## src/rtl/mem_access_pkg.sv

```systemverilog
// Shared encodings for the load/store sequencer: op codes, FSM states,
// lane widths and the alignment rule applied when a request is accepted.
package mem_access_pkg;

    localparam logic [2:0] OP_LW = 3'b000;
    localparam logic [2:0] OP_LH = 3'b001;
    localparam logic [2:0] OP_LB = 3'b010;
    localparam logic [2:0] OP_SW = 3'b100;
    localparam logic [2:0] OP_SH = 3'b101;
    localparam logic [2:0] OP_SB = 3'b110;

    localparam int READ_WAIT_DEFAULT = 3;

    localparam int BYTE_W = 8;
    localparam int HALF_W = 16;
    localparam int WORD_W = 32;

    typedef enum logic [2:0] {
        IDLE,
        RD_WAIT,
        WRITE,
        DONE,
        ERR
    } state_t;

    // op[1:0] is the access size (00 word, 01 half, 10 byte); 11 is undefined.
    function automatic logic access_illegal(input logic [2:0] op, input logic [1:0] off);
        logic bad;
        bad = 1'b0;
        case (op[1:0])
            2'b00:   bad = (off != 2'b00);
            2'b01:   bad = off[0];
            2'b10:   bad = 1'b0;
            default: bad = 1'b1;
        endcase
        return bad;
    endfunction

endpackage

```

## src/rtl/mem_lane_unit.sv

```systemverilog
// Little-endian lane logic: extracts the zero-extended load value from a
// memory word and merges sub-word store data into it.
module mem_lane_unit
    import mem_access_pkg::*;
(
    input  logic [WORD_W-1:0] word,
    input  logic [WORD_W-1:0] wdata,
    input  logic [1:0]        byte_off,
    input  logic [2:0]        op,
    output logic [WORD_W-1:0] load_val,
    output logic [WORD_W-1:0] store_word
);

    always_comb begin
        load_val = word;
        case (op)
            OP_LH:   load_val = {{(WORD_W-HALF_W){1'b0}}, word[HALF_W*byte_off[1] +: HALF_W]};
            OP_LB:   load_val = {{(WORD_W-BYTE_W){1'b0}}, word[BYTE_W*byte_off +: BYTE_W]};
            default: load_val = word;
        endcase
    end

    always_comb begin
        store_word = word;
        case (op)
            OP_SW:   store_word = wdata;
            OP_SH:   store_word[HALF_W*byte_off[1] +: HALF_W] = wdata[HALF_W-1:0];
            OP_SB:   store_word[BYTE_W*byte_off +: BYTE_W] = wdata[BYTE_W-1:0];
            default: store_word = word;
        endcase
    end

endmodule

```

## src/rtl/mem_access_seq.sv

```systemverilog
// Multicycle load/store sequencer: fixed read wait, sub-word extraction and
// read-modify-write for SH/SB, with a one-cycle done/access_err completion.
//
// state   | meaning
// IDLE    | waiting for start; latches op/addr/wdata on accept
// RD_WAIT | mem_addr held for READ_WAIT cycles, word captured on the last
// WRITE   | mem_wr strobe for one cycle with the final store word
// DONE    | done pulse, load result presented
// ERR     | done + access_err pulse, no memory cycle
module mem_access_seq
    import mem_access_pkg::*;
#(
    parameter int READ_WAIT = READ_WAIT_DEFAULT
) (
    input  logic        clock,
    input  logic        reset,
    input  logic        start,
    input  logic [2:0]  op,
    input  logic [31:0] addr,
    input  logic [31:0] wdata,
    input  logic [31:0] mem_rdata,
    output logic [31:0] mem_addr,
    output logic [31:0] mem_wdata,
    output logic        mem_wr,
    output logic        busy,
    output logic        done,
    output logic [31:0] rdata,
    output logic        access_err
);

    localparam logic [2:0] WAIT_LOAD = 3'(READ_WAIT - 1);

    state_t      state;
    state_t      state_nxt;
    logic [2:0]  op_q;
    logic [31:0] addr_q;
    logic [31:0] wdata_q;
    logic [31:0] word_q;
    logic [31:0] wdata_hold;
    logic [31:0] rdata_q;
    logic [2:0]  wait_cnt;
    logic [31:0] load_val;
    logic [31:0] store_word;
    logic        is_load_q;

    mem_lane_unit u_lane (
        .word       (word_q),
        .wdata      (wdata_q),
        .byte_off   (addr_q[1:0]),
        .op         (op_q),
        .load_val   (load_val),
        .store_word (store_word)
    );

    assign is_load_q = ~op_q[2];

    always_comb begin
        state_nxt = state;
        case (state)
            IDLE: begin
                if (start) begin
                    if (access_illegal(op, addr[1:0])) state_nxt = ERR;
                    else if (op == OP_SW)               state_nxt = WRITE;
                    else                                state_nxt = RD_WAIT;
                end
            end
            RD_WAIT: begin
                if (wait_cnt == 3'd0) state_nxt = is_load_q ? DONE : WRITE;
            end
            WRITE:   state_nxt = DONE;
            DONE:    state_nxt = IDLE;
            ERR:     state_nxt = IDLE;
            default: state_nxt = IDLE;
        endcase
    end

    always_ff @(posedge clock) begin
        if (reset) begin
            state      <= IDLE;
            op_q       <= '0;
            addr_q     <= '0;
            wdata_q    <= '0;
            word_q     <= '0;
            wdata_hold <= '0;
            rdata_q    <= '0;
            wait_cnt   <= '0;
        end else begin
            state <= state_nxt;
            if (state == IDLE && start) begin
                op_q     <= op;
                addr_q   <= addr;
                wdata_q  <= wdata;
                wait_cnt <= WAIT_LOAD;
            end
            if (state == RD_WAIT) begin
                if (wait_cnt == 3'd0) word_q <= mem_rdata;
                else                  wait_cnt <= wait_cnt - 3'd1;
            end
            if (state == WRITE) wdata_hold <= store_word;
            if (state == DONE && is_load_q) rdata_q <= load_val;
        end
    end

    // Results are muxed live in their own cycle and held in registers afterwards.
    assign mem_addr   = {addr_q[31:2], 2'b00};
    assign mem_wr     = (state == WRITE);
    assign mem_wdata  = mem_wr ? store_word : wdata_hold;
    assign busy       = (state == RD_WAIT) || (state == WRITE);
    assign done       = (state == DONE) || (state == ERR);
    assign access_err = (state == ERR);
    assign rdata      = (state == DONE && is_load_q) ? load_val : rdata_q;

endmodule

```

## config.mk

```make
export PLATFORM = ihp-sg13g2
export DESIGN_NAME = mem_access_seq
export DESIGN_NICKNAME = d
export VERILOG_FILES = /design/src/rtl/mem_access_pkg.sv /design/src/rtl/mem_lane_unit.sv /design/src/rtl/mem_access_seq.sv
export SDC_FILE = /design/constraint.sdc
export NUM_CORES = 1
export LEC_CHECK = 0
export ABC_CLOCK_PERIOD_IN_PS = 2900
export BUFFER_PORTS_ARGS = -buffer_cell sg13g2_buf_2
export CAP_MARGIN = 15
export CORE_MARGIN = 35
export CORE_UTILIZATION = 30
export DETAILED_ROUTE_END_ITERATION = 7
export PLACE_DENSITY_LB_ADDON = 0.1
export SLEW_MARGIN = 15
export SYNTH_ARGS = -nofsm -noshare
export SYNTH_HDL_FRONTEND = slang
export SYNTH_HIERARCHICAL = 1
export SYNTH_SLANG_ARGS = --single-unit
```

## constraint.sdc

```tcl
create_clock -name clock -period 2.9 [get_ports clock]
set_clock_uncertainty 0.2 [all_clocks]
set_input_delay 0.435 -clock clock [delete_from_list [all_inputs] [get_ports clock]]
set_output_delay 0.435 -clock clock [all_outputs]
set_load 0.1 [all_outputs]
```

==> results by group, run 1 <==
Route
  – Final wirelength: 45.19 mm
  – Drt via density: 5.302
  – Routed via count: 7434
  – DRT Pass-1 Iters: 4
  – Wire length per cell: 32.23 µm
  – Initial DRC Count: 306
  – ANT nets after route: 0
  – Drt drc: 0

Clocking
  – Later-pin clock latency in the skew report: 0.37 ns
  – CTS tree: done
  – Clock sink count: 169
  – Post-CTS setup buffers: 0
  – Htree depth: 5
  – CTS buffer count: 49
  – Root Buffer: buf_8
  – Clock Tree Buf Depth: 3
  – Hold Buf Count CTS: 12
  – Clk slew on worst S/H paths: 0.03 ns
  – Post_cts resized: 0

Timing
  – Final setup fails: 0
  – RSZ-0062 raised after global routing: false
  – Slew @ Worst Pin: 0.4739 ns
  – Max Fclk: 394.6 MHz
  – Final Hold Viols: 0
  – Slew margin rel.: 81.10%
  – Final worst slack: 0.3657 ns
  – Min Clock Period, post-route: 2.534 ns
  – Max Slew Vio Count: 0
  – Period utilization: 87.39%
  – Setup TNS: 0 ns
  – Max-fanout violation count: 1

Logic synthesis
  – Post-synthesis cell count: 972
  – Yosys warning total: 4
  – Netlist cell types: 35
  – Post-Syn Area: 0.01634 mm²
  – Prevailing post-synth register cell: dfrbpq_1
  – Post-synthesis sequential area ratio: 50.69%
  – Yosys reg bits: 169
  – Syn_area_per_cell: 16.81 µm²

Layout
  – Diode count: 0
  – Layout Cells excl Fill: 1402
  – Most common cell after layout, fill and taps aside: nand2_1
  – # nets final: 1497
  – Fill count: 3425
  – Post-layout instance area: 0.02075 mm²
  – Most frequent cells in the layout: 213 x nand2_1, 201 x buf_2, 169 x dfrbpq_1, 169 x tiehi, 113 x a21oi_1
  – Final design utilization: 39.21%
  – Layout area overhead: 27.01%
  – Layout cell share with drive strength beyond 1: 23.47%

Worst hold path
  – Hold wc startpoint: wdata[11]
  – Tightest Hold Check Type: input port to flip-flop
  – Hold worst-path end: wdata_q[11]
  – Hold Path Depth: 3

Placed design
  – Hpwl dp: 37.14 mm
  – Placed Cells incl. Taps: 1322
  – Placement Setup Slack: 0.6827 ns
  – Input/output buffers: 199
  – DP Area: 0.01884 mm²
  – RePlAce Congestion: 0.5411

Critical path
  – R2R setup slack: 1.12 ns
  – CP arrival: 1.90 ns
  – Worst Setup Start Kind: flip-flop
  – Setup CP Type: flip-flop to output port
  – CP Data Required Time: 2.27 ns
  – Crit Path Max Fanout: 8
  – CP startpoint: op_q[1]
  – Worst reg2reg path depth: 8
  – Worst Setup End Kind: output port
  – Reg-to-reg startpoint: state[1]
  – Worst flop-to-flop path endpoint: addr_q[11]

Global route
  – Remaining Overflow, GRT: 0
  – Vias in the first global route: 8153
  – First-pass GRT wire length: 64.65 mm
  – Overall global routing resource usage: 6.336%
  – Antenna violations before repair: 0
  – Largest net degree at the start of global routing: 17

Run status
  – Violated checks: fanout limit
  – Run status: finished with violations

Floorplanning
  – IO Pins: 202
  – Die Ht: 303.3 µm
  – Die extent in x: 303.3 µm
  – Row cnt: 60
  – Tap cells: 0
  – Core area: 0.05291 mm²
  – Die area: 0.09202 mm²
  – Initial Utilization: 30.87%

Job
  – Max cap viols: 0

Pwr
  – Worst IR Drop VDD: 5.300 mV
  – P per Cell Area: 325.6 mW/mm²
  – Pleak: 2099 nW
-- worst max-delay path: stages (launching register included) --
cell	delay, ns
dfrbpq_1	0.21
buf_1	0.20
nand3b_1	0.24
nor2_2	0.23
a22oi_1	0.17
o21ai_1	0.09
mux2_1	0.15
buf_2	0.24
-- per-stage QoR --
step	power [mW]	hold slack, ns
3_5_place_dp	4.322	0.08992
5_1_grt	7.007	0.0001991
2_1_floorplan	4.113	0.07554
6_report	6.755	0.02902
3_3_place_gp	4.322	0.08678
4_1_cts	6.803	0.00001849
-- sequential cells by signal, indices dropped and copies added (netlist names) --
register    cells
addr_q         32
rdata_q        32
wdata_hold     32
wdata_q        32
word_q         32
op_q            3
state           3
wait_cnt        3
-- final cells by class --
| cell class | count | area (µm²) | area share (%) |
|---|---|---|---|
| sequential | 169 | 8279 | 39.90 |
| multi-input combinational | 664 | 6688 | 32.23 |
| timing repair buffer | 307 | 2807 | 13.53 |
| clock buffer | 49 | 1504 | 7.250 |
| tie | 171 | 1241 | 5.982 |
| inverter | 33 | 179.6 | 0.8658 |
| clock inverter | 9 | 48.99 | 0.2361 |
-- Yosys cell counts, drive strengths merged (2+ instances only) --
master,number,area [µm²]
nor4,2,32.66
a21oi,114,1040
nor3,9,96.16
and2,12,108.9
o21ai,35,317.5
nand2b,11,116.1
nor2,32,250.4
nand2,214,1557
a22oi,40,433.9
nand3,19,172.4
or2,4,38.10
nor2b,75,792.9
buf,104,1174
inv,33,179.6
a21o,13,165.1
dfrbpq,169,8279
mux2,81,1528
-- worst max-delay path by stage --
stage                     to  slack, ns
2_1_floorplan           done       0.44
3_3_place_gp       rdata[30]       0.68
3_5_place_dp       rdata[30]       0.68
4_1_cts             rdata[5]       0.27
5_1_grt            rdata[27]       0.15
6_report       mem_wdata[25]       0.37
-- layer usage --
layer / wire length, µm / share of wire (%) / GRT usage (%)
Metal5: 0 / 0 / 0
Metal4: 411 / 0.91 / 0
Metal3: 22210 / 49 / 11.25
Metal2: 22570 / 50 / 14.36
-- power breakdown --
| group | internal [mW] | switching [mW] |
|---|---|---|
| Combinational | 0.269 | 0.608 |
| Sequential | 3.34 | 0.0825 |
| Clock | 1.65 | 0.806 |
| Total | 5.26 | 1.50 |
-- cell families (layout without fill, tap and decap cells) --
family | after synthesis | count (layout) | synth area share (%)
AND/OR/NAND/NOR | 380 | 380 | 19.52
flip-flops | 169 | 169 | 50.69
AO/OA/AOI/OAI | 203 | 203 | 12.07
buffers and inverters | 137 | 398 | 8.287
multiplexers | 81 | 81 | 9.353
other | 2 | 171 | 0.08887
(Power assumes the default switching activity.)
==> run 2, diff against run 1 <==
--- a/config.mk
+++ b/config.mk
@@ -6,5 +6,5 @@
 export NUM_CORES = 1
 export LEC_CHECK = 0
-export ABC_CLOCK_PERIOD_IN_PS = 2900
+export ABC_CLOCK_PERIOD_IN_PS = 2200
 export BUFFER_PORTS_ARGS = -buffer_cell sg13g2_buf_2
 export CAP_MARGIN = 15
==> constraint.sdc (replaced) <==
create_clock -name clock -period 2.2 [get_ports clock]
set_clock_uncertainty 0.2 [all_clocks]
set_input_delay 0.33 -clock clock [delete_from_list [all_inputs] [get_ports clock]]
set_output_delay 0.33 -clock clock [all_outputs]
set_load 0.01 [all_outputs]
==> run 2 against run 1 <==
The flow still finishes with violations (fanout limit). Via count is 4.5% higher. Clock power is 32% higher. Design area is 7.7% higher. Count of clock-buffer cells in the layout is the same. Combinational power increased by 17%. Non-clock buffer count up 95. Critical path depth up 1. Register-to-register slack got worse by 0.64 ns. Final cell count up 6.8%. Critical path type unchanged.
==> results by group, run 2 (synthesis results as in run 1) <==
Timing
  – Slew @ Worst Pin: 0.4892 ns (was 0.4739 ns)
  – Min Clock Period, post-route: 2.094 ns
  – Max Slew Vio Count: 0 (unchanged)
  – Final setup fails: 0 (unchanged)
  – Max-fanout violation count: 1 (unchanged)
  – Final Hold Viols: 0 (unchanged)
  – Max Fclk: 477.5 MHz
  – Slew margin rel.: 80.49% (was 81.10%)
  – Period utilization: 95.19%
  – RSZ-0062 raised after global routing: true (was false)

Global route
  – First-pass GRT wire length: 66.74 mm (was 64.65 mm)
  – Overall global routing resource usage: 6.486% (was 6.336%)
  – Antenna violations before repair: 0 (unchanged)
  – Remaining Overflow, GRT: 0 (unchanged)
  – Vias in the first global route: 8589 (was 8153)
  – Largest net degree at the start of global routing: 17 (unchanged)

Route
  – ANT nets after route: 0 (unchanged)
  – Drt drc: 0 (unchanged)
  – Drt via density: 5.191 (was 5.302)
  – Final wirelength: 46.24 mm (was 45.19 mm)
  – Routed via count: 7771 (was 7434)
  – DRT Pass-1 Iters: 4 (unchanged)
  – Initial DRC Count: 293 (was 306)
  – Wire length per cell: 30.89 µm (was 32.23 µm)

Placed design
  – RePlAce Congestion: 0.5398 (was 0.5411)
  – Hpwl dp: 37.47 mm (was 37.14 mm)
  – Input/output buffers: 199 (unchanged)
  – DP Area: 0.01900 mm² (was 0.01884 mm²)

Pwr
  – Switching Power: 1.745 mW (was 1.497 mW)
  – Clock Power Share: 36.8% (was 36.3%)
  – Pleak: 2047 nW (was 2099 nW)
  – Worst IR Drop VDD: 15.01 mV (was 5.300 mV)
  – Seq pwr share: 51.4% (was 50.7%)
  – Switching part of the total: 19.87% (was 22.17%)
  – P per Cell Area: 392.8 mW/mm² (was 325.6 mW/mm²)
  – Total power: 8.780 mW (was 6.755 mW)
  – P_int: 7.033 mW (was 5.255 mW)
  – Comb power frac: 11.8% (was 13.0%)

Clocking
  – Clk slew on worst S/H paths: 0.03 ns (about the same)
  – Clock sink count: 169 (unchanged)
  – Htree depth: 5 (unchanged)
  – Root Buffer: buf_8 (unchanged)
  – CTS tree: done (unchanged)
  – Later-pin clock latency in the skew report: 0.38 ns (was 0.37 ns)
  – CTS buffer count: 49 (unchanged)
  – Clock Tree Buf Depth: 3 (unchanged)

Layout
  – Most common cell after layout, fill and taps aside: buf_2 (was nand2_1)
  – Most frequent cells in the layout: 217 x buf_2, 212 x nand2_1, 169 x tiehi (was 213 x nand2_1, 201 x buf_2, 169 x dfrbpq_1, 169 x tiehi, 113 x a21oi_1)
  – Layout area overhead: 36.84% (was 27.01%)
  – Post-layout instance area: 0.02235 mm² (was 0.02075 mm²)
  – Diode count: 0 (unchanged)
  – Layout cell share with drive strength beyond 1: 24.05% (was 23.47%)
  – # nets final: 1592 (was 1497)

Critical path
  – Cell family with most CP delay: buffers and inverters (was simple AND/OR/NAND/NOR gates)
  – CP Data Required Time: 1.67 ns (was 2.27 ns)
  – CP peak stage delay: 0.24 ns (about the same)
  – Cell Chain, Critical Path: buf_2 -> and2_1 -> buf_1 -> and2_1 -> a22oi_1 -> o21ai_1 -> mux2_1 -> buf_2 (was buf_1 -> nand3b_1 -> nor2_2 -> a22oi_1 -> o21ai_1 -> mux2_1 -> buf_2)
  – Crit Path Max Fanout: 8 (unchanged)
  – Worst Setup End Kind: output port (unchanged)
  – Worst Path Buf+Inv: 3 (was 2)
  – CP arrival: 1.56 ns (was 1.90 ns)
  – Worst Setup Start Kind: flip-flop (unchanged)
  – Crit-path slowest cell: dfrbpq_1 (was nand3b_1)
  – Setup CP Type: flip-flop to output port (unchanged)

Floorplanning
  – Row cnt: 60 (unchanged)
  – Initial Utilization: 30.87% (unchanged)
  – Die area: 0.09202 mm² (unchanged)
  – Core area: 0.05291 mm² (unchanged)
  – IO Pins: 202 (unchanged)
  – Die Ht: 303.3 µm (unchanged)
  – Die extent in x: 303.3 µm (unchanged)
  – Tap cells: 0 (unchanged)

Job
  – Max cap viols: 0 (unchanged)

Run status
  – Run status: finished with violations (unchanged)
  – Violated checks: fanout limit (unchanged)

Worst hold path
  – Tightest Hold Check Type: input port to flip-flop (unchanged)
## run 2: worst paths after layout
kind	start	to	depth (start not counted)	slack [ns]
setup / recovery	op_q[2]	mem_wdata[22]	8	0.11
hold / removal	reset	state[1]	4	0.07
setup reg to reg	state[1]	addr_q[23]	7	0.48
hold reg to reg	addr_q[3]	addr_q[3]	2	0.09
## run 2: area by class of cell
| cell class | count | area [µm²] |
|---|---|---|
| tie | 171 | 1241 |
| fill | 3270 | 30550 |
| clock buffer | 49 | 1504 |
| sequential | 169 | 8283 |
| timing repair buffer | 402 | 4404 |
| clock inverter | 9 | 48.99 |
| multi-input combinational | 664 | 6693 |
| inverter | 33 | 179.6 |
## run 2: per-stage QoR
stage | hold slack, ns | TNS, ns | utilization, % | setup slack [ns] | instances
finish | 0.07445 | 0 | 42.25 | 0.1057 | 1497
global route | 0.08383 | -0.03103 | 42.25 | -0.02869 | 1497
CTS | 0.07572 | 0 | 42.08 | 0.0004461 | 1492
detailed placement | 0.08819 | 0 | 35.91 | 0.3363 | 1329
global placement | 0.08612 | 0 | 35.91 | 0.3787 | 1329
floorplan | 0.07554 | 0 | - | 0.7038 | 1141
## run 2: power groups by stage
stage          registers, mW  logic, mW  clock network [mW]
6_report                4.51       1.03                3.23
5_1_grt                 4.53       1.16                3.43
4_1_cts                 4.52       1.04                3.30
3_5_place_dp            4.55      0.906                   0
3_3_place_gp            4.55      0.907                   0
2_1_floorplan           4.49      0.679                   0
## run 2: repair_timing
item,4_1_cts,5_1_grt
setup buffers,3,5
resized for setup,2,15
endpoints found under the hold margin,101,0
setup endpoints to repair,12,57
pin swaps,4,6
hold buffers,102,0
## run 2: routing by layer
layer,wire [µm],track usage [%],vias up
Metal3,22550,11.51,63
Metal1,-,-,4217
Metal5,0,0,-
Metal2,23130,14.68,3491
Metal4,563,0.02265,0
## run 2: worst min-delay path, stage by stage
cell and delay, ns:
buf_2 0.13, a21oi_1 0.06, nand2b_1 0.05, a21oi_1 0.03
==> run 3, diff against run 2 <==
Settings changed: ABC_CLOCK_PERIOD_IN_PS 2200 to 2300.
Clock period 2.2 ns to 2.3 ns, I/O delays scaled along.
==> run 3 against run 2 <==
The flow still finishes with violations (fanout limit). Utilization decreased by 0.24 points. First-iteration DRC count decreased by 4.8%. Via count increased by 1.2%. Critical path type unchanged. Largest cell class unchanged.
==> results by group, run 3 (synthesis results as in run 1) <==
Run status
  – Run status: finished with violations (unchanged)
  – Violated checks: fanout limit (unchanged)

Route
  – Final wirelength: 46.38 mm (was 46.24 mm)
  – Metal4 Routed Length: 564 µm (was 563 µm)
  – Wire length per cell: 31.00 µm (was 30.89 µm)
  – Wire length on Metal2: 23.31 mm (was 23.13 mm)
  – Metal3 WL: 22.51 mm (was 22.55 mm)
  – Drt drc: 0 (unchanged)
  – Routed via count: 7868 (was 7771)
  – Initial DRC Count: 279 (was 293)
  – ANT nets after route: 0 (unchanged)
  – Drt via density: 5.259 (was 5.191)
  – DRT Pass-1 Iters: 4 (unchanged)

Clocking
  – CTS tree: done (unchanged)
  – Clock sink count: 169 (unchanged)
  – Clk slew on worst S/H paths: 0.03 ns (about the same)
  – Htree depth: 5 (unchanged)
  – Root Buffer: buf_8 (unchanged)
  – CTS buffer count: 49 (unchanged)
  – Later-pin clock latency in the skew report: 0.38 ns (about the same)
  – Clock Tree Buf Depth: 3 (unchanged)

Floorplanning
  – Row cnt: 60 (unchanged)
  – Die extent in x: 303.3 µm (unchanged)
  – Die Ht: 303.3 µm (unchanged)
  – Tap cells: 0 (unchanged)
  – Initial Utilization: 30.87% (unchanged)
  – IO Pins: 202 (unchanged)
  – Die area: 0.09202 mm² (unchanged)
  – Core area: 0.05291 mm² (unchanged)

Placed design
  – Hpwl dp: 37.67 mm (was 37.47 mm)
  – Input/output buffers: 199 (unchanged)
  – RePlAce Congestion: 0.5406 (was 0.5398)

Timing
  – Max Slew Vio Count: 0 (unchanged)
  – RSZ-0062 raised after global routing: false (was true)
  – Max Fclk: 458.8 MHz
  – Period utilization: 94.77%
  – Max-fanout violation count: 1 (unchanged)
  – Setup TNS: 0 ns (unchanged)
  – Slew @ Worst Pin: 0.5686 ns (was 0.4892 ns)
  – Min Clock Period, post-route: 2.180 ns
  – Final setup fails: 0 (unchanged)
  – Slew margin rel.: 77.32% (was 80.49%)
  – Final Hold Viols: 0 (unchanged)

Critical path
  – Most used cell, CP: buf_2
  – Crit Path Max Fanout: 6 (was 8)
  – Worst Setup End Kind: output port (unchanged)
  – Worst Path Buf+Inv: 3 (unchanged)
  – Crit-path slowest cell: dfrbpq_1 (unchanged)
  – Cell Chain, Critical Path: buf_1 -> buf_2 -> mux2_1 -> a22oi_1 -> nor2b_1 -> a21o_1 -> mux2_2 -> buf_2 (was buf_2 -> and2_1 -> buf_1 -> and2_1 -> a22oi_1 -> o21ai_1 -> mux2_1 -> buf_2)
  – CP startpoint: addr_q[1] (was op_q[2])
  – CP Data Required Time: 1.75 ns (was 1.67 ns)
  – Cell family with most CP delay: buffers and inverters (unchanged)
  – Setup CP Type: flip-flop to output port (unchanged)
  – CP arrival: 1.63 ns (was 1.56 ns)
  – Reg-to-reg startpoint: state[1] (unchanged)
  – Worst Setup Start Kind: flip-flop (unchanged)
  – CP peak stage delay: 0.25 ns (was 0.24 ns)

Worst hold path
  – Tightest Hold Check Type: input port to flip-flop (unchanged)
  – Hold wc startpoint: reset (unchanged)

Layout
  – Most common cell after layout, fill and taps aside: buf_2 (unchanged)
  – Layout cell share with drive strength beyond 1: 23.73% (was 24.05%)
  – Most frequent cells in the layout: 222 x buf_2, 213 x nand2_1, 169 x dfrbpq_1, 169 x tiehi, 113 x a21oi_1 (was 217 x buf_2, 212 x nand2_1, 169 x tiehi)
  – # nets final: 1591 (was 1592)
  – Final design utilization: 42.01% (was 42.25%)
  – Layout area overhead: 36.07% (was 36.84%)
  – Diode count: 0 (unchanged)

Global route
  – Remaining Overflow, GRT: 0 (unchanged)
  – Overall global routing resource usage: 6.459% (was 6.486%)
  – Largest net degree at the start of global routing: 17 (unchanged)
  – Vias in the first global route: 8565 (was 8589)
  – Antenna violations before repair: 0 (unchanged)
  – First-pass GRT wire length: 66.27 mm (was 66.74 mm)

Pwr
  – P per Cell Area: 377.3 mW/mm² (was 392.8 mW/mm²)
  – Worst IR Drop VDD: 11.39 mV (was 15.01 mV)
  – Pleak: 2048 nW (was 2047 nW)

Job
  – Max cap viols: 0 (unchanged)
run 3: cell types whose count changed in the layout (fill, tap and decap cells not counted), sizes merged:
cell	before	now
dlygate4sd3	102	101
run 3: cell type report:
cell class,instances,area (µm²)
clock inverters,9,48.99
repair buffers,401,4277
flip-flops and latches,169,8279
tie cells,171,1241
clock buffers,49,1504
fillers,3304,30680
multi-input cells,664,6697
inverters,33,179.6
run 3: worst min-delay path, delay by kind of cell:
kind / cells / cell delay, ns
buf+inv: 2 / 0.25
compound gates: 1 / 0.04
run 3: through the flow:
step	total power [mW]	instance area [µm²]	std cells	hold WS (ns)	setup slack, ns
detailed placement	5.222	18930	1332	0.09086	0.4324
global route	8.712	22230	1496	0.09603	0.006454
floorplan	4.948	17560	1141	0.07554	0.7888
finish	8.387	22230	1496	0.09448	0.1203
global placement	5.222	18930	1332	0.08616	0.4424
CTS	8.466	22130	1491	0.08184	0.01895
run 3: repair_timing:
action                                  in CTS  in global routing
endpoints found under the setup margin       0                 43
hold endpoints to repair                   101                  0
resized for setup                            0                 18
setup buffers                                0                  6
hold buffers                               101                  0
run 3: layer usage:
metal | part of all wire, % | GRT usage, % | up-vias
Metal3 | 49 | 11.43 | 88
Metal1 | - | - | 4208
Metal2 | 50 | 14.69 | 3572
Metal4 | 1.2 | 0 | 0
Metal5 | 0 | 0 | -
run 3: path summary, 6_finish.rpt:
check                           slack, ns  cells past startpoint    endpoint
worst max-delay path                 0.12                      8   rdata[11]
worst min-delay path                 0.09                      3   addr_q[1]
worst max register to register       0.60                      7  addr_q[23]
worst min register to register       0.09                      2  word_q[19]
run 3: power by group:
| part | total (mW) | internal (mW) | switching (mW) |
|---|---|---|---|
| sequential | 4.32 | 4.21 | 0.108 |
| combinational | 0.968 | 0.424 | 0.544 |
| clock | 3.10 | 2.08 | 1.02 |
